## src/rtl/mem_pkg.sv

```systemverilog
// Shared types and helpers for the CPU-side Avalon memory master and its
// lane steering logic (also intended for reuse by the future cache).
package mem_pkg;

  // Access size encoding as presented by the CPU datapath; 2'd3 is illegal
  typedef enum logic [1:0] {
    SIZE_BYTE = 2'd0,
    SIZE_HALF = 2'd1,
    SIZE_WORD = 2'd2
  } size_e;

  typedef enum logic [1:0] {
    IDLE  = 2'd0,
    BUS   = 2'd1,
    RDATA = 2'd2,
    RESP  = 2'd3
  } state_e;

  // Byte-lane mask for an access at lane offset 0
  function automatic logic [3:0] size_mask(input logic [1:0] size);
    case (size)
      SIZE_BYTE: size_mask = 4'b0001;
      SIZE_HALF: size_mask = 4'b0011;
      SIZE_WORD: size_mask = 4'b1111;
      default:   size_mask = 4'b0000;
    endcase
  endfunction

endpackage

```

## src/rtl/lane_steer.sv

```systemverilog
// Combinational lane steering: store data replication, byteenable generation
// and load extraction with sign/zero extension for a DATA_W-wide bus.
module lane_steer
  import mem_pkg::*;
#(
  parameter  int DATA_W    = 32,
  localparam int NLANES    = DATA_W / 8,
  localparam int LANE_BITS = $clog2(DATA_W / 8)
) (
  input  logic [LANE_BITS-1:0] off,
  input  logic [1:0]           size,
  input  logic                 sign_ext,
  input  logic [31:0]          wdata,
  input  logic [DATA_W-1:0]    rdata_bus,
  output logic [DATA_W-1:0]    wdata_bus,
  output logic [NLANES-1:0]    be,
  output logic [31:0]          rdata
);

  logic [DATA_W-1:0] shifted;
  logic signed [7:0]  byte_s;
  logic signed [15:0] half_s;

  // Replicate store data at its own size so byte 0 lands on every aligned lane
  always_comb begin
    case (size)
      SIZE_BYTE: wdata_bus = {NLANES{wdata[7:0]}};
      SIZE_HALF: wdata_bus = {(NLANES / 2){wdata[15:0]}};
      default:   wdata_bus = {(NLANES / 4){wdata}};
    endcase
    be = NLANES'(size_mask(size)) << off;
  end

  // Bring the addressed lane down to bit 0, truncate to size, then extend
  always_comb begin
    shifted = rdata_bus >> {off, 3'b000};
    byte_s  = shifted[7:0];
    half_s  = shifted[15:0];
    case (size)
      SIZE_BYTE: rdata = sign_ext ? 32'(byte_s) : 32'(shifted[7:0]);
      SIZE_HALF: rdata = sign_ext ? 32'(half_s) : 32'(shifted[15:0]);
      default:   rdata = shifted[31:0];
    endcase
  end

endmodule

```

## src/rtl/avalon_mem_master.sv

```systemverilog
// CPU-to-Avalon memory master: one outstanding request, byte/half/word
// sizing, misalignment detection and registered bus outputs.
// Optional feature: define AVALON_TIMEOUT_EN to abort a bus cycle after
// TIMEOUT_CYCLES consecutive waitrequest cycles with an error response.
module avalon_mem_master
  import mem_pkg::*;
#(
  parameter  int ADDR_W         = 32,
  parameter  int DATA_W         = 32,
  parameter  int TIMEOUT_CYCLES = 256,
  localparam int NLANES         = DATA_W / 8,
  localparam int LANE_BITS      = $clog2(DATA_W / 8)
) (
  input  logic              clk,
  input  logic              reset,
  input  logic              req_valid,
  output logic              req_ready,
  input  logic              req_write,
  input  logic [ADDR_W-1:0] req_addr,
  input  logic [1:0]        req_size,
  input  logic              req_signed,
  input  logic [31:0]       req_wdata,
  output logic              rsp_valid,
  output logic [31:0]       rsp_rdata,
  output logic              rsp_err,
  output logic [ADDR_W-1:0] address,
  output logic              read,
  output logic              write,
  input  logic              waitrequest,
  output logic [DATA_W-1:0] writedata,
  output logic [NLANES-1:0] byteenable,
  input  logic [DATA_W-1:0] readdata
);

  if (DATA_W < 32 || (DATA_W & (DATA_W - 1)) != 0) begin : g_bad_data_w
    $error("DATA_W must be a power of two no smaller than 32");
  end
  if (TIMEOUT_CYCLES < 1) begin : g_bad_timeout
    $error("TIMEOUT_CYCLES must be at least 1");
  end

  state_e              state_q, state_d;
  logic                req_ready_q, req_ready_d;
  logic                rsp_valid_q, rsp_valid_d;
  logic [31:0]         rsp_rdata_q, rsp_rdata_d;
  logic                rsp_err_q, rsp_err_d;
  logic [ADDR_W-1:0]   address_q, address_d;
  logic                read_q, read_d;
  logic                write_q, write_d;
  logic [DATA_W-1:0]   writedata_q, writedata_d;
  logic [NLANES-1:0]   byteenable_q, byteenable_d;
  logic [1:0]          size_q, size_d;
  logic                signed_q, signed_d;
  logic [LANE_BITS-1:0] off_q, off_d;
`ifdef AVALON_TIMEOUT_EN
  localparam int CNT_W = $clog2(TIMEOUT_CYCLES + 1);
  logic [CNT_W-1:0]    cnt_q, cnt_d;
`endif

  logic                 bad_req;
  logic [LANE_BITS-1:0] ls_off;
  logic [1:0]           ls_size;
  logic [DATA_W-1:0]    ls_wdata;
  logic [NLANES-1:0]    ls_be;
  logic [31:0]          ls_rdata;

  // While idle the steering sees the incoming request; afterwards the latched one
  assign ls_off  = (state_q == IDLE) ? req_addr[LANE_BITS-1:0] : off_q;
  assign ls_size = (state_q == IDLE) ? req_size : size_q;
  assign bad_req = (req_size == 2'd3)
                || (req_size == SIZE_HALF && req_addr[0])
                || (req_size == SIZE_WORD && req_addr[1:0] != 2'b00);

  lane_steer #(.DATA_W(DATA_W)) u_lane_steer (
    .off       (ls_off),
    .size      (ls_size),
    .sign_ext  (signed_q),
    .wdata     (req_wdata),
    .rdata_bus (readdata),
    .wdata_bus (ls_wdata),
    .be        (ls_be),
    .rdata     (ls_rdata)
  );

  // Next-state and next-output computation for the request/bus FSM
  always_comb begin
    state_d      = state_q;
    req_ready_d  = req_ready_q;
    rsp_valid_d  = 1'b0;
    rsp_rdata_d  = rsp_rdata_q;
    rsp_err_d    = rsp_err_q;
    address_d    = address_q;
    read_d       = read_q;
    write_d      = write_q;
    writedata_d  = writedata_q;
    byteenable_d = byteenable_q;
    size_d       = size_q;
    signed_d     = signed_q;
    off_d        = off_q;
`ifdef AVALON_TIMEOUT_EN
    cnt_d        = cnt_q;
`endif
    case (state_q)
      IDLE: begin
        req_ready_d = 1'b1;
        if (req_valid && req_ready_q) begin
          req_ready_d = 1'b0;
          size_d      = req_size;
          signed_d    = req_signed;
          off_d       = req_addr[LANE_BITS-1:0];
          if (bad_req) begin
            state_d     = RESP;
            rsp_valid_d = 1'b1;
            rsp_err_d   = 1'b1;
            rsp_rdata_d = '0;
          end else begin
            state_d      = BUS;
            address_d    = {req_addr[ADDR_W-1:LANE_BITS], {LANE_BITS{1'b0}}};
            read_d       = ~req_write;
            write_d      = req_write;
            writedata_d  = ls_wdata;
            byteenable_d = ls_be;
`ifdef AVALON_TIMEOUT_EN
            cnt_d        = '0;
`endif
          end
        end
      end
      BUS: begin
        if (!waitrequest) begin
          read_d  = 1'b0;
          write_d = 1'b0;
          if (write_q) begin
            state_d     = RESP;
            rsp_valid_d = 1'b1;
            rsp_err_d   = 1'b0;
            rsp_rdata_d = '0;
          end else begin
            state_d = RDATA;
          end
        end
`ifdef AVALON_TIMEOUT_EN
        else if (cnt_q == CNT_W'(TIMEOUT_CYCLES - 1)) begin
          read_d      = 1'b0;
          write_d     = 1'b0;
          state_d     = RESP;
          rsp_valid_d = 1'b1;
          rsp_err_d   = 1'b1;
          rsp_rdata_d = '0;
        end else begin
          cnt_d = cnt_q + 1'b1;
        end
`endif
      end
      RDATA: begin
        state_d     = RESP;
        rsp_valid_d = 1'b1;
        rsp_err_d   = 1'b0;
        rsp_rdata_d = ls_rdata;
      end
      RESP: begin
        state_d     = IDLE;
        req_ready_d = 1'b1;
      end
      default: state_d = IDLE;
    endcase
  end

  // FSM state and all registered outputs; reset drops the bus strobes at once
  always_ff @(posedge clk or negedge reset) begin
    if (!reset) begin
      state_q      <= IDLE;
      req_ready_q  <= 1'b0;
      rsp_valid_q  <= 1'b0;
      rsp_rdata_q  <= '0;
      rsp_err_q    <= 1'b0;
      address_q    <= '0;
      read_q       <= 1'b0;
      write_q      <= 1'b0;
      writedata_q  <= '0;
      byteenable_q <= '0;
`ifdef AVALON_TIMEOUT_EN
      cnt_q        <= '0;
`endif
    end else begin
      state_q      <= state_d;
      req_ready_q  <= req_ready_d;
      rsp_valid_q  <= rsp_valid_d;
      rsp_rdata_q  <= rsp_rdata_d;
      rsp_err_q    <= rsp_err_d;
      address_q    <= address_d;
      read_q       <= read_d;
      write_q      <= write_d;
      writedata_q  <= writedata_d;
      byteenable_q <= byteenable_d;
`ifdef AVALON_TIMEOUT_EN
      cnt_q        <= cnt_d;
`endif
    end
  end

  // Latched request shape used only for load extraction; pure data, no reset
  always_ff @(posedge clk) begin
    size_q   <= size_d;
    signed_q <= signed_d;
    off_q    <= off_d;
  end

  assign req_ready  = req_ready_q;
  assign rsp_valid  = rsp_valid_q;
  assign rsp_rdata  = rsp_rdata_q;
  assign rsp_err    = rsp_err_q;
  assign address    = address_q;
  assign read       = read_q;
  assign write      = write_q;
  assign writedata  = writedata_q;
  assign byteenable = byteenable_q;

endmodule
```

## config.mk

```make
export PLATFORM = ihp-sg13g2
export DESIGN_NAME = avalon_mem_master
export DESIGN_NICKNAME = d
export VERILOG_FILES = /design/src/rtl/mem_pkg.sv /design/src/rtl/lane_steer.sv /design/src/rtl/avalon_mem_master.sv
export SDC_FILE = /design/constraint.sdc
export NUM_CORES = 1
export LEC_CHECK = 0
export ABC_AREA = 1
export BUFFER_PORTS_ARGS = -buffer_cell sg13g2_buf_2
export CORE_UTILIZATION = 55
export DETAILED_ROUTE_END_ITERATION = 10
export GPL_ROUTABILITY_DRIVEN = 0
export GPL_TIMING_DRIVEN = 0
export PLACE_DENSITY = 0.87
export REMOVE_ABC_BUFFERS = 1
export SKIP_LAST_GASP = 1
export SYNTH_ARGS = -nofsm -noshare
export SYNTH_HDL_FRONTEND = slang
export SYNTH_SLANG_ARGS = --single-unit
```

## constraint.sdc

```tcl
create_clock -name clk -period 3.15 [get_ports clk]
set_clock_uncertainty 0.15 [all_clocks]
set_input_delay 0.315 -clock clk [delete_from_list [all_inputs] [get_ports clk]]
set_output_delay 0.315 -clock clk [all_outputs]
set_load 0.01 [all_outputs]
```

=== After elaboration in Yosys (flattened, before gate mapping) ===
Cells that the tools add are included.
W data, S select, Z words.

* Eq/ne operators: 13
* Shift operators: 2
* Mux-type cells: 36
* Bitwise gates (word level): 2
* Reduce and logical (&&, ||, !) cells: 16

{| class="wikitable"
|+ Operator list
! kind !! count
|-
| $mux W32 || 6
|-
| $pmux W32 S2 || 2
|-
| $pmux W32 S3 || 1
|-
| $shr A32 B5 Y32 || 1
|-
| $mux W1 || 15
|-
| $pmux W4 S3 || 1
|-
| $eq A2 B2 Y1 const B || 5
|-
| $mux W2 || 5
|-
| $ne A2 B2 Y1 const B || 4
|-
| $pmux W2 S4 || 1
|-
| $eq A2 B1 Y1 const B || 3
|-
| $pmux W1 S2 || 3
|-
| $pmux W1 S3 || 2
|-
| $reduce_bool A2 Y1 || 3
|-
| $reduce_and A5 Y1 || 1
|-
| $logic_not A2 Y1 || 2
|-
| $reduce_and A2 Y1 || 2
|-
| $reduce_and A4 Y1 || 1
|-
| $shl A4 B2 Y4 || 1
|-
| $logic_and A1 B1 Y1 || 3
|-
| $reduce_and A3 Y1 || 1
|-
| $reduce_bool A3 Y1 || 1
|-
| $logic_or A1 B1 Y1 || 2
|-
| $ne A2 B1 Y1 const B || 1
|-
| $not A1 Y1 || 2
|}

* Bits in registers: 110
* Input port bits: 104
* Output and inout port bits: 105
* Word-level logic and storage cells: 82

=== Logic depth before layout (Yosys ltp) ===
Gate-level depths: netlist of the first run.

* Word-level depth: 7
* Gate-level depth with buffers: 13

=== Hierarchy ===
A second synthesis of the first run with hierarchy kept.

* Cell total of the unflattened synthesis: 596
* Area, all modules: 10033.6 sq um

{| class="wikitable"
|+ Modules (own cells, without submodules)
! module !! instances !! cells an instance !! area each (sq um)
|-
| avalon_mem_master || 1 || 353 || 7947.1
|-
| lane_steer || 1 || 243 || 2086.5
|}

=== Worst setup path before layout of the first run ===
OpenSTA, ideal clock, no wires.

* Path type: flip-flop to flip-flop
* Start point: register state_q[0]
* End point: register rsp_rdata_q[13], in the netlist rsp_rdata[13]
* Arrival time: 1.141 ns
* Required time: 2.872 ns
* Slack: 1.731 ns
* Stages on the path, launching flop included: 14
* Path buffers: 5
* Clock period less this slack: 1.419 ns
* Cell sequence: dfrbpq_1 > nor2_2 > buf_8 > o21ai_1 > buf_8 > inv_8 > buf_16 > nand3_1 > nand3_1 > buf_8 > buf_16 > nand2_1 > nand2_1 > o21ai_1

* Word-level cells in the longest chain between the ends: 6

{| class="wikitable"
|+ RTL lines
! item !! RTL line !! text
|-
| from (decl) || avalon_mem_master.sv:42 || <nowiki>state_e state_q, state_d;</nowiki>
|-
| from (signal assigned) || avalon_mem_master.sv:186 || <nowiki>state_q <= state_d;</nowiki>
|-
| $logic_not A2 Y1 || avalon_mem_master.sv:68, avalon_mem_master.sv:69, avalon_mem_master.sv:103 ||
|-
| $mux W2 || avalon_mem_master.sv:68 || <nowiki>assign ls_off = (state_q == IDLE) ? req_addr[LANE_BITS-1:0] : off_q;</nowiki>
|-
| $shr A32 B5 Y32 || lane_steer.sv:36 || <nowiki>shifted = rdata_bus >> {off, 3'b000};</nowiki>
|-
| $mux W32 (on tied branches) || lane_steer.sv:41, lane_steer.sv:40 ||
|-
| $pmux W32 S2 || lane_steer.sv:39 || <nowiki>case (size)</nowiki>
|-
| $pmux W32 S3 || avalon_mem_master.sv:103 || <nowiki>case (state_q)</nowiki>
|-
| to (signal assigned) || avalon_mem_master.sv:189 || <nowiki>rsp_rdata_q <= rsp_rdata_d;</nowiki>
|-
| to (decl) || avalon_mem_master.sv:45 || <nowiki>logic [31:0] rsp_rdata_q, rsp_rdata_d;</nowiki>
|}

Several ways; a longest one is shown, not always the timed one.
A chain may end at the register's enable or synchronous reset.

=== Worst setup path in the final report of the first run ===
* Start point: register state_q[0]
* End point: register rsp_rdata_q[22], in the netlist rsp_rdata[22]

The elaborated chain is that of the path after synthesis.

==> results of run 1 <==
layout make-up:
type	count	share of cell area (%)
clock buffers	17	3.08
clock inverters	2	0.0855
inverters	60	2.72
multi-input cells	398	28.8
flip-flops and latches	110	42.3
tie cells	7	0.399
repair buffers	310	22.6
cells in the final DEF (no fill, tap or decap):
cell             n
nor2b_1          1
nor2_2           2
nand3_1         40
nand2_2          4
and2_1           1
nand2b_1         5
a221oi_1         4
tielo            2
mux2_1          34
inv_2            4
nor2_1          21
buf_1           76
dfrbpq_1       110
buf_4            1
buf_2          206
a22oi_1         13
inv_8            1
buf_8           16
dlygate4sd3_1   28
a21oi_2          1
nand2_1        153
o21ai_1         78
inv_1           57
a21oi_1         41
tiehi            5
cell families after synthesis:
group / count (synthesis) / synth area share, %
mux: 34 / 6.18
buf+inv: 101 / 9.14
flops: 110 / 54.0
simple gates: 227 / 17.6
other cells: 2 / 0.145
compound gates: 137 / 13.0
per-stage QoR:
stage | total power [mW] | TNS (ns) | hold slack [ns] | std cells
global route | 6.36 | 0 | 0.00287 | 904
floorplan | 4.18 | -0.167 | 0.130 | 575
detailed placement | 5.23 | 0 | 0.134 | 857
CTS | 5.96 | 0 | 0.00100 | 878
finish | 6.04 | 0 | 0.0119 | 904
global placement | 5.00 | -19.95 | 0.127 | 781
path summary, 6_finish.rpt:
check                      slack [ns]                        end  depth (start not counted)
max in group asynchronous        1.80  writedata[20]$_DFFE_PN0P_                          5
max                              0.57  rsp_rdata[22]$_DFFE_PN0P_                         16
max reg2reg                      0.57  rsp_rdata[22]$_DFFE_PN0P_                         16
min reg2reg                      0.14  rsp_rdata[23]$_DFFE_PN0P_                          2
min                              0.01         off_q[0]$_DFFE_PP_                          3
min in group asynchronous        0.22   writedata[9]$_DFFE_PN0P_                          2
critical path, delay by kind of cell, from the launching register on:
family / cells / cell delay, ns
buffers and inverters: 7 / 1.27
DFF: 1 / 0.25
and+or+nand+nor: 9 / 0.80
sequential cells by signal, indices dropped and copies added (netlist names):
| name | cells |
|---|---|
| writedata | 32 |
| read | 1 |
| signed_q | 1 |
| rsp_err | 1 |
| write | 1 |
| req_ready | 1 |
| off_q | 2 |
| rsp_valid | 1 |
| address | 30 |
| byteenable | 4 |
| state_q | 2 |
| rsp_rdata | 32 |
| size_q | 2 |
routing by layer:
metal   global-route usage, %  part of all wire [%]  up-vias
Metal3                   18.5                    44      262
Metal1                      -                     -     2674
Metal4                  0.475                   5.8        6
Metal5                      0                  0.11        -
Metal2                   29.4                    50     2681
where the power goes:
group	switching [mW]	internal, mW	total [mW]
sequential	0.223	2.73	2.95
clock	0.343	0.386	0.729
combinational	1.45	0.918	2.37
total	2.01	4.03	6.04
==> results by group, run 1 <==
Layout
  • Antenna fix cells: 0
  • Final Cell Area: around 0.013 mm^2
  • Fraction of final layout cells sized beyond drive strength 1: 26.0%
  • Total of fill cells in the finished design: roughly 740
  • Post-layout nets: 1008
  • Final standard cell utilization of the core: a little under three quarters
  • Area taken by multi-input logic gates: between 0.003 and 0.004 mm^2
  • Synth-to-layout area growth: 27.6%
  • Area of all sequential standard cells: approximately 0.0054 mm^2

STA
  • Number of slew-limit violations in the final report: 0
  • Max frequency: 387 MHz
  • Relative max-transition margin: 89.0%
  • Worst Tran Pin Value: ~0.28 ns
  • Post-layout min period: 2.58 ns
  • Ratio of final minimum period to clock period: roughly four fifths
  • Unrepaired setup endpoints after global routing: false
  • Final Worst Setup Slack: around 0.57 ns
  • Max-fanout violation count: 1
  • Final count of negative-setup-slack endpoints: 0
  • Final hold vios: 0

Outcome
  • Outcome: complete, but fails checks
  • Violations in the final reports: max-fanout violations

Drt
  • DRT antenna net count: 0
  • Iter 0 DRT Violations: 500
  • Detailed-route DRC error count: 0
  • WL Metal3: around 12000 um
  • Final routed wirelength across all metal layers: roughly 28000 um
  • Metal2 wire length: around 14000 um
  • Vias per inst: about 6.2
  • Final routed wire length divided by cell count: 30.9 um
  • Routed via count: roughly 5600
  • Sum of Metal4 wire segment lengths after detailed routing: approximately 1600 um
  • Detailed-routing iteration count for the pre-antenna-repair pass: 5

Power
  • Static leakage: 423 nW
  • Worst supply voltage drop on vdd: 0.0167 V
  • Power density cells: between 400 and 500 mW/mm^2

GRT
  • GR Util All Layers: between 10% and 20%
  • Global-route wire length before repair: roughly 38000 um
  • Total congestion overflow after global routing: 0
  • Largest net degree at the start of global routing: 17
  • Vias in the first global route: around 5300
  • Antenna violations before repair: 0

CTS
  • Cts hold-fix bufs: 2
  • Number of clock buffers inserted by TritonCTS: 17
  • CTS Buffer Depth: 2
  • # resized after CTS: 0
  • H-tree depth: 4
  • Root Buffer: buf_4
  • Register clock-pin slew on the reported worst setup and hold paths: about 0.040 ns
  • TritonCTS clock tree: built
  • Total clock sinks: 110
  • Clock latency of the later-clocked register in the worst-skew pair: ~0.34 ns
  • Setup fix buffers added after clock tree synthesis: 0

Setup path
  • Largest fanout of any net on the critical path: 8
  • Critical path type: reg2reg
  • Worst-path cell chain: inv_1 -> nand2_2 -> nand2_1 -> nand2_1 -> buf_1 -> buf_1 -> nand2_1 -> buf_1 -> nor2_1 -> nand3_1 -> buf_1 -> buf_1 -> buf_1 -> nand3_1 -> nand2_1 -> nand2_1
  • Worst setup SP type: flip-flop
  • Cell with the largest stage delay on the worst path: dfrbpq_1
  • Arrival time at the worst endpoint: 2.65 ns
  • Origin of the worst setup path: state_q[0]$_DFFE_PN0P_
  • Data required time at the worst endpoint: between 3 and 4 ns
  • Worst Setup End Kind: flip-flop
  • Launch instance of the worst register-to-register path: state_q[0]$_DFFE_PN0P_
  • Crit-path most repeated cell: buf_1
  • Worst path max stage delay: 0.25 ns

Placed design
  • Buffers added on ports: 206
  • Post-detail-place hpwl: slightly above 20000 um
  • Setup Slack @ Placement: 0.528 ns
  • Cell area after placement: around 0.012 mm^2

Min path
  • Worst min-delay path category: in2reg
  • Hold Path Origin: req_addr[0]

Floorplanning
  • DIE AREA: a little under 0.03 mm^2
  • N_taps: 0
  • Height of the chip: around 170 um
  • Die extent in x: ~170 um
  • Placement Rows: 35
  • I/O Pins: between 200 and 250
  • Initial standard-cell utilization of the core: ~56%
  • Placeable Area: ~0.018 mm^2

Synth
  • Post-Syn Area per Cell: ~16 um^2
  • #FFs+latches synth: between 100 and 150
  • Warning count from the yosys run: 1
  • Seq/Total Area, Yosys: about 54%
  • Top-count cell post-synth: nand2_1
  • Area of the mapped netlist: 0.00998 mm^2
  • Top flip-flop cell by instance count after synthesis: dfrbpq_1
  • Largest area contributor in the synthesized netlist: dfrbpq_1
  • Dominant cells by area after synthesis: dfrbpq_1, nand2_1, o21ai_1
  • Commonest cells in the synthesized netlist: nand2_1, dfrbpq_1, o21ai_1
  • Share of Yosys cell area claimed by the top area cell type: 54.0%
  • Cell variety after synth: 25
  • Number of instances in the synthesized netlist: ~610

Run
  • Max capacitance violation total: 0
(Power assumes the default switching activity.)
==> run 2: changes to the inputs <==
- ABC_AREA: 1 -> 0
- CORE_UTILIZATION: 55 -> 50
- PLACE_DENSITY: 0.87 -> 0.81
- clock period: 3.15 -> 2.5 ns (I/O delays scaled with it)
==> run 2 against run 1 <==
- final cell count down 16%
- die area up 1.7%
- worst hold slack improved by 0.0036 ns
- the run still ends with max-fanout violations unresolved
- first-iteration DRC count decreased by 37%
- highest routed layer unchanged
- synthesized cell count fell by 28%
- maximum frequency grew 11%
- largest cell class unchanged
- critical path type unchanged
- sequential share of layout area down 0.12 points
- sequential power is 26% higher
==> results by group, run 2 <==
Power
  • Part of the power in combinational logic: ~34%
  • Reported net switching power: between 1.5 and 2 mW
  • Power density cells: 550 mW/mm^2
  • Static leakage: 439 nW
  • Clock Power Share: 13.0%
  • Switching share of power: 27.3%
  • Internal Pwr Total: between 5 and 6 mW
  • Worst supply voltage drop on vdd: between 0.006 and 0.007 V
  • Sequential share of power: between 50% and 60%

GRT
  • Antenna violations before repair: 0
  • Total congestion overflow after global routing: 0
  • Largest net degree at the start of global routing: 17
  • Global-route wire length before repair: 36700 um
  • Vias in the first global route: around 4900
  • GR Util All Layers: about 11%

STA
  • Max frequency: about 430 MHz
  • Final hold slack: between 0.015 and 0.02 ns
  • Worst Tran Pin Value: around 0.52 ns
  • Ratio of final minimum period to clock period: between 90 and 100%
  • Unrepaired setup endpoints after global routing: false
  • Final count of negative-setup-slack endpoints: 0
  • Final hold vios: 0
  • Post-layout min period: between 2 and 2.5 ns
  • Final TNS setup: 0 ns
  • Relative max-transition margin: just under 80%
  • Max-fanout violation count: 1
  • Number of slew-limit violations in the final report: 0

Floorplanning
  • I/O Pins: ~210
  • N_taps: 0
  • Placeable Area: 0.0180 mm^2
  • Placement Rows: 35
  • Height of the chip: around 170 um
  • Initial standard-cell utilization of the core: about half
  • Die extent in x: between 150 and 200 um
  • DIE AREA: 0.0293 mm^2

Synth
  • Dominant cells by area after synthesis: dfrbpq_1, mux2_1, a22oi_1
  • Top-count cell post-synth: dfrbpq_1
  • Share of synthesized area spent on multiplexers: around 17%
  • Simple-Gate Fraction of Synth Area: 9.62%
  • Largest area contributor in the synthesized netlist: dfrbpq_1
  • Area of the mapped netlist: 0.00926 mm^2
  • Warning count from the yosys run: 1
  • Top flip-flop cell by instance count after synthesis: dfrbpq_1
  • Share of Yosys cell area claimed by the top area cell type: roughly three fifths
  • Share of the synthesized netlist area taken by xor and xnor gates: 0%
  • Post-Syn Area per Cell: about 21 um^2
  • Complex-gate fraction of the synthesized area: about a tenth
  • Number of instances in the synthesized netlist: around 440
  • Cell variety after synth: 29
  • Dominant combinational cell family by area after synthesis: multiplexers
  • Seq/Total Area, Yosys: approximately 58%
  • Commonest cells in the synthesized netlist: dfrbpq_1, mux2_1, nand2_1
  • #FFs+latches synth: 110

Setup path
  • Worst Setup End Kind: flip-flop
  • Data required time at the worst endpoint: 2.56 ns
  • Largest fanout of any net on the critical path: 8
  • Origin of the worst setup path: state_q[0]$_DFFE_PN0P_
  • Critical path type: reg2reg
  • Worst setup SP type: flip-flop
  • Launch instance of the worst register-to-register path: state_q[0]$_DFFE_PN0P_
  • Arrival time at the worst endpoint: approximately 2.4 ns

Placed design
  • Post-detail-place hpwl: 18400 um
  • Cell area after placement: between 0.01 and 0.015 mm^2
  • Buffers added on ports: around 200

Drt
  • WL Metal3: roughly 9600 um
  • Vias per inst: roughly 6.3
  • Detailed-route DRC error count: 0
  • Sum of Metal4 wire segment lengths after detailed routing: 1420 um
  • Routed via count: roughly 4800
  • Iter 0 DRT Violations: ~310
  • Metal2 wire length: between 10000 and 15000 um
  • Final routed wire length divided by cell count: approximately 33 um
  • Detailed-routing iteration count for the pre-antenna-repair pass: 4
  • DRT antenna net count: 0
  • Final routed wirelength across all metal layers: 25200 um

CTS
  • Clock latency of the later-clocked register in the worst-skew pair: ~0.33 ns
  • Number of clock buffers inserted by TritonCTS: 17
  • Setup fix buffers added after clock tree synthesis: 0
  • H-tree depth: 4
  • Total clock sinks: 110
  • Root Buffer: buf_4
  • Register clock-pin slew on the reported worst setup and hold paths: around 0.040 ns
  • TritonCTS clock tree: built
  • CTS Buffer Depth: 2

Run
  • Max capacitance violation total: 0

Layout
  • Post-layout nets: a little under 900
  • Fraction of final layout cells sized beyond drive strength 1: roughly a third
  • Commonest non-fill, non-tap cell in the layout: buf_2
  • Synth-to-layout area growth: 37.8%
  • Antenna fix cells: 0
  • Final Cell Area: about 0.013 mm^2
  • Most used cells in the layout excluding fill and tap cells: buf_2, dfrbpq_1, mux2_1
  • Final standard cell utilization of the core: between 70 and 80%

Outcome
  • Violations in the final reports: max-fanout violations
  • Outcome: complete, but fails checks

Min path
  • Worst min-delay path category: in2reg
  • Hold Path Origin: req_wdata[31]
## run 2: changes by cell type after synthesis, moves of 13 or more
cell / delta
nor2b_1: +13
nand3_1: -32
nand2_1: -116
mux2_1: +51
a21oi_1: -31
o21ai_1: -44
inv_1: -40
a22oi_1: +22
## run 2: through the flow
| step | std cells | total power, mW | setup slack, ns |
|---|---|---|---|
| 3_3_place_gp | 620 | 5.87 | -0.780 |
| 4_1_cts | 761 | 6.98 | 0.0808 |
| 3_5_place_dp | 674 | 6.00 | -0.0154 |
| 6_report | 762 | 7.02 | 0.176 |
| 2_1_floorplan | 414 | 4.97 | -0.155 |
| 5_1_grt | 762 | 7.35 | 0.0555 |
## run 2: cell type report
class	instances	area (um^2)
Sequential cell	110	5390
Multi-Input combinational cell	282	3450
Timing Repair Buffer	329	3400
Clock inverter	2	10.9
Tie cell	7	50.8
Inverter	15	81.6
Fill cell	769	5200
Clock buffer	17	392
## run 2: worst max-delay path: stages (launching register included)
cell      delay (ns)
dfrbpq_1        0.18
buf_1           0.15
or2_1           0.12
buf_1           0.20
mux2_1          0.17
buf_1           0.19
mux4_1          0.30
a221oi_1        0.26
buf_2           0.21
buf_2           0.18
nand2_1         0.08
## run 2: timing repair
| item | in CTS | in global routing |
|---|---|---|
| endpoints found under the hold margin | 69 | 1 |
| gates cloned | 0 | 0 |
| pin swaps | 0 | 0 |
| hold buffers | 68 | 1 |
| gates resized for setup | 1 | 5 |
| endpoints found under the setup margin | 11 | 24 |
## run 2: power groups by stage
stage	clock network (mW)	registers, mW	logic, mW
floorplan	0	3.82	1.15
global placement	0	3.70	2.17
detailed placement	0	3.72	2.28
CTS	0.920	3.70	2.36
global route	0.990	3.76	2.59
finish	0.913	3.71	2.39
## run 2: layer usage
metal	vias up	GRT usage (%)	part of all wire, %
Metal5	-	0	0.0079
Metal4	2	1.01	5.6
Metal3	199	15.4	38
Metal2	2321	30.4	56
Metal1	2296	-	-
## run 2: path summary, 6_finish.rpt
kind,endpoint,slack (ns),cells past startpoint
max in group asynchronous,rsp_rdata[2]$_DFFE_PN0P_,1.34,5
hold / removal,writedata[31]$_DFFE_PN0P_,0.02,3
hold reg to reg,writedata[31]$_DFFE_PN0P_,0.13,2
setup reg to reg,rsp_rdata[20]$_DFFE_PN0P_,0.18,10
setup / recovery,rsp_rdata[20]$_DFFE_PN0P_,0.18,10
min in group asynchronous,writedata[29]$_DFFE_PN0P_,0.14,2
## run 2: cell families after synthesis
kind of cell	after synthesis
flops	110
simple gates	103
compound gates	93
mux	86
buf+inv	47
other cells	2
==> run 3: changes to the inputs <==
- CORE_UTILIZATION: 50 -> 38
- PLACE_DENSITY: 0.81 -> default
==> run 3 against run 2 <==
- the run still ends with max-fanout violations unresolved
- utilization is 17 points lower
- clock power is 59% higher
- maximum frequency is 0.76% lower
- worst hold slack better by 0.0040 ns
- setup slack worse by 0.018 ns
- die area is 25% higher
- global-route usage is 2.5 points lower
- first-iteration DRC count is 39% lower
==> results by group, run 3 (synthesis gave the netlist of run 2 again) <==
Outcome
  • Outcome: complete, but fails checks
  • Violations in the final reports: max-fanout violations

Layout
  • Most used cells in the layout excluding fill and tap cells: buf_2, dfrbpq_1, mux2_1
  • Area taken by multi-input logic gates: 0.00345 mm^2
  • Fraction of final layout cells sized beyond drive strength 1: 32.7%
  • Commonest non-fill, non-tap cell in the layout: buf_2
  • Antenna fix cells: 0
  • Area of all sequential standard cells: between 0.005 and 0.006 mm^2
  • Post-layout instance count excluding filler cells: between 700 and 800
  • Synth-to-layout area growth: 37.1%
  • Total of fill cells in the finished design: approximately 1300
  • Post-layout nets: 840

STA
  • Max frequency: 427 MHz
  • Final Worst Setup Slack: 0.159 ns
  • Final count of negative-setup-slack endpoints: 0
  • Number of slew-limit violations in the final report: 0
  • Relative max-transition margin: about 77%
  • Final TNS setup: 0 ns
  • Unrepaired setup endpoints after global routing: false
  • Final hold vios: 0
  • Ratio of final minimum period to clock period: approximately 94%
  • Max-fanout violation count: 1
  • Post-layout min period: roughly 2.3 ns
  • Worst Tran Pin Value: about 0.57 ns

CTS
  • Total clock sinks: 110
  • TritonCTS clock tree: built
  • Register clock-pin slew on the reported worst setup and hold paths: about 0.030 ns
  • H-tree depth: 4
  • CTS Buffer Depth: 2
  • Root Buffer: buf_8
  • Number of clock buffers inserted by TritonCTS: 17
  • Clock latency of the later-clocked register in the worst-skew pair: around 0.30 ns
  • Setup fix buffers added after clock tree synthesis: 0

Drt
  • Final routed wirelength across all metal layers: around 24000 um
  • Detailed-routing iteration count for the pre-antenna-repair pass: 4
  • Iter 0 DRT Violations: between 150 and 200
  • Final routed wire length divided by cell count: 32.9 um
  • Detailed-route DRC error count: 0
  • DRT antenna net count: 0
  • Routed via count: approximately 4400
  • Vias per inst: a little over 6

GRT
  • Vias in the first global route: about 4600
  • Largest net degree at the start of global routing: 17
  • Antenna violations before repair: 0
  • Global-route wire length before repair: 35300 um
  • Total congestion overflow after global routing: 0
  • GR Util All Layers: under 10%

Min path
  • Worst min-delay path category: in2reg
  • Hold Path Origin: req_wdata[8]

Floorplanning
  • Height of the chip: approximately 190 um
  • N_taps: 0
  • Placeable Area: between 0.02 and 0.025 mm^2
  • Placement Rows: 40
  • Die extent in x: around 190 um
  • Initial standard-cell utilization of the core: a little under 40%
  • I/O Pins: about 210
  • DIE AREA: ~0.037 mm^2

Power
  • Worst supply voltage drop on vdd: between 0.006 and 0.007 V
  • Overall power of the completed layout: 7.50 mW
  • Static leakage: about 780 nW
  • Power density cells: ~590 mW/mm^2

Setup path
  • Critical path type: reg2reg
  • Data required time at the worst endpoint: between 2 and 3 ns
  • Launch instance of the worst register-to-register path: state_q[1]$_DFFE_PN0P_
  • Setup slack of the worst register-to-register path: 0.16 ns
  • Arrival time at the worst endpoint: around 2.4 ns
  • Worst setup SP type: flip-flop
  • Largest fanout of any net on the critical path: 8
  • Worst Setup End Kind: flip-flop
  • Origin of the worst setup path: state_q[1]$_DFFE_PN0P_

Placed design
  • Post-detail-place hpwl: approximately 19000 um
  • Buffers added on ports: roughly 210
  • Placed insts: just under 700
  • Setup Slack @ Placement: -0.346 ns

Run
  • Max capacitance violation total: 0
-- run 3: per-stage QoR --
| step | hold slack [ns] | util (%) | cell area (um^2) |
|---|---|---|---|
| 4_1_cts | 0.000368 | 53.7 | 12600 |
| 3_5_place_dp | 0.126 | 47.7 | 11200 |
| 6_report | 0.0195 | 54.0 | 12700 |
| 2_1_floorplan | 0.138 | - | 8970 |
| 3_3_place_gp | 0.121 | 46.1 | 10800 |
| 5_1_grt | 0.00181 | 54.0 | 12700 |
-- run 3: final timing paths --
path                            cells past startpoint                         to
worst max-delay path                                9  rsp_rdata[30]$_DFFE_PN0P_
worst min-delay path                                3   writedata[8]$_DFFE_PN0P_
worst max register to register                      9  rsp_rdata[30]$_DFFE_PN0P_
worst min register to register                      2  byteenable[3]$_DFFE_PN0P_
max in group asynchronous                           5   writedata[0]$_DFFE_PN0P_
min in group asynchronous                           3  rsp_rdata[31]$_DFFE_PN0P_
-- run 3: per-layer routing --
| layer | global-route usage (%) | up-vias | wire [um] |
|---|---|---|---|
| Metal1 | - | 2246 | - |
| Metal2 | 23.6 | 2107 | 14100 |
| Metal3 | 12.5 | 90 | 9570 |
| Metal4 | 0 | 0 | 529 |
| Metal5 | 0 | - | 0 |
-- run 3: what timing repair did --
action,in CTS,in global routing
resized for setup,4,3
hold buffers,38,5
cloned,0,0
endpoints found under the hold margin,38,5
pin swaps,0,0
endpoints found under the setup margin,15,16
-- run 3: layout make-up --
type,instances,share of cell area [%]
Clock buffer,17,5.90
Clock inverter,2,0.0857
Inverter,15,0.643
Multi-Input combinational cell,282,27.1
Sequential cell,110,42.4
Tie cell,7,0.400
Timing Repair Buffer,303,23.4
-- run 3: power breakdown --
part           internal (mW)  switching [mW]
Combinational           1.16            1.19
Clock                  0.960           0.486
Sequential              3.44           0.260
-- run 3: critical path, stage by stage (launching register included) --
cell	delay [ns]
dfrbpq_1	0.26
or2_1	0.13
buf_1	0.20
mux2_1	0.18
buf_1	0.22
mux4_1	0.32
a221oi_1	0.26
buf_1	0.24
buf_2	0.20
nand2_2	0.07
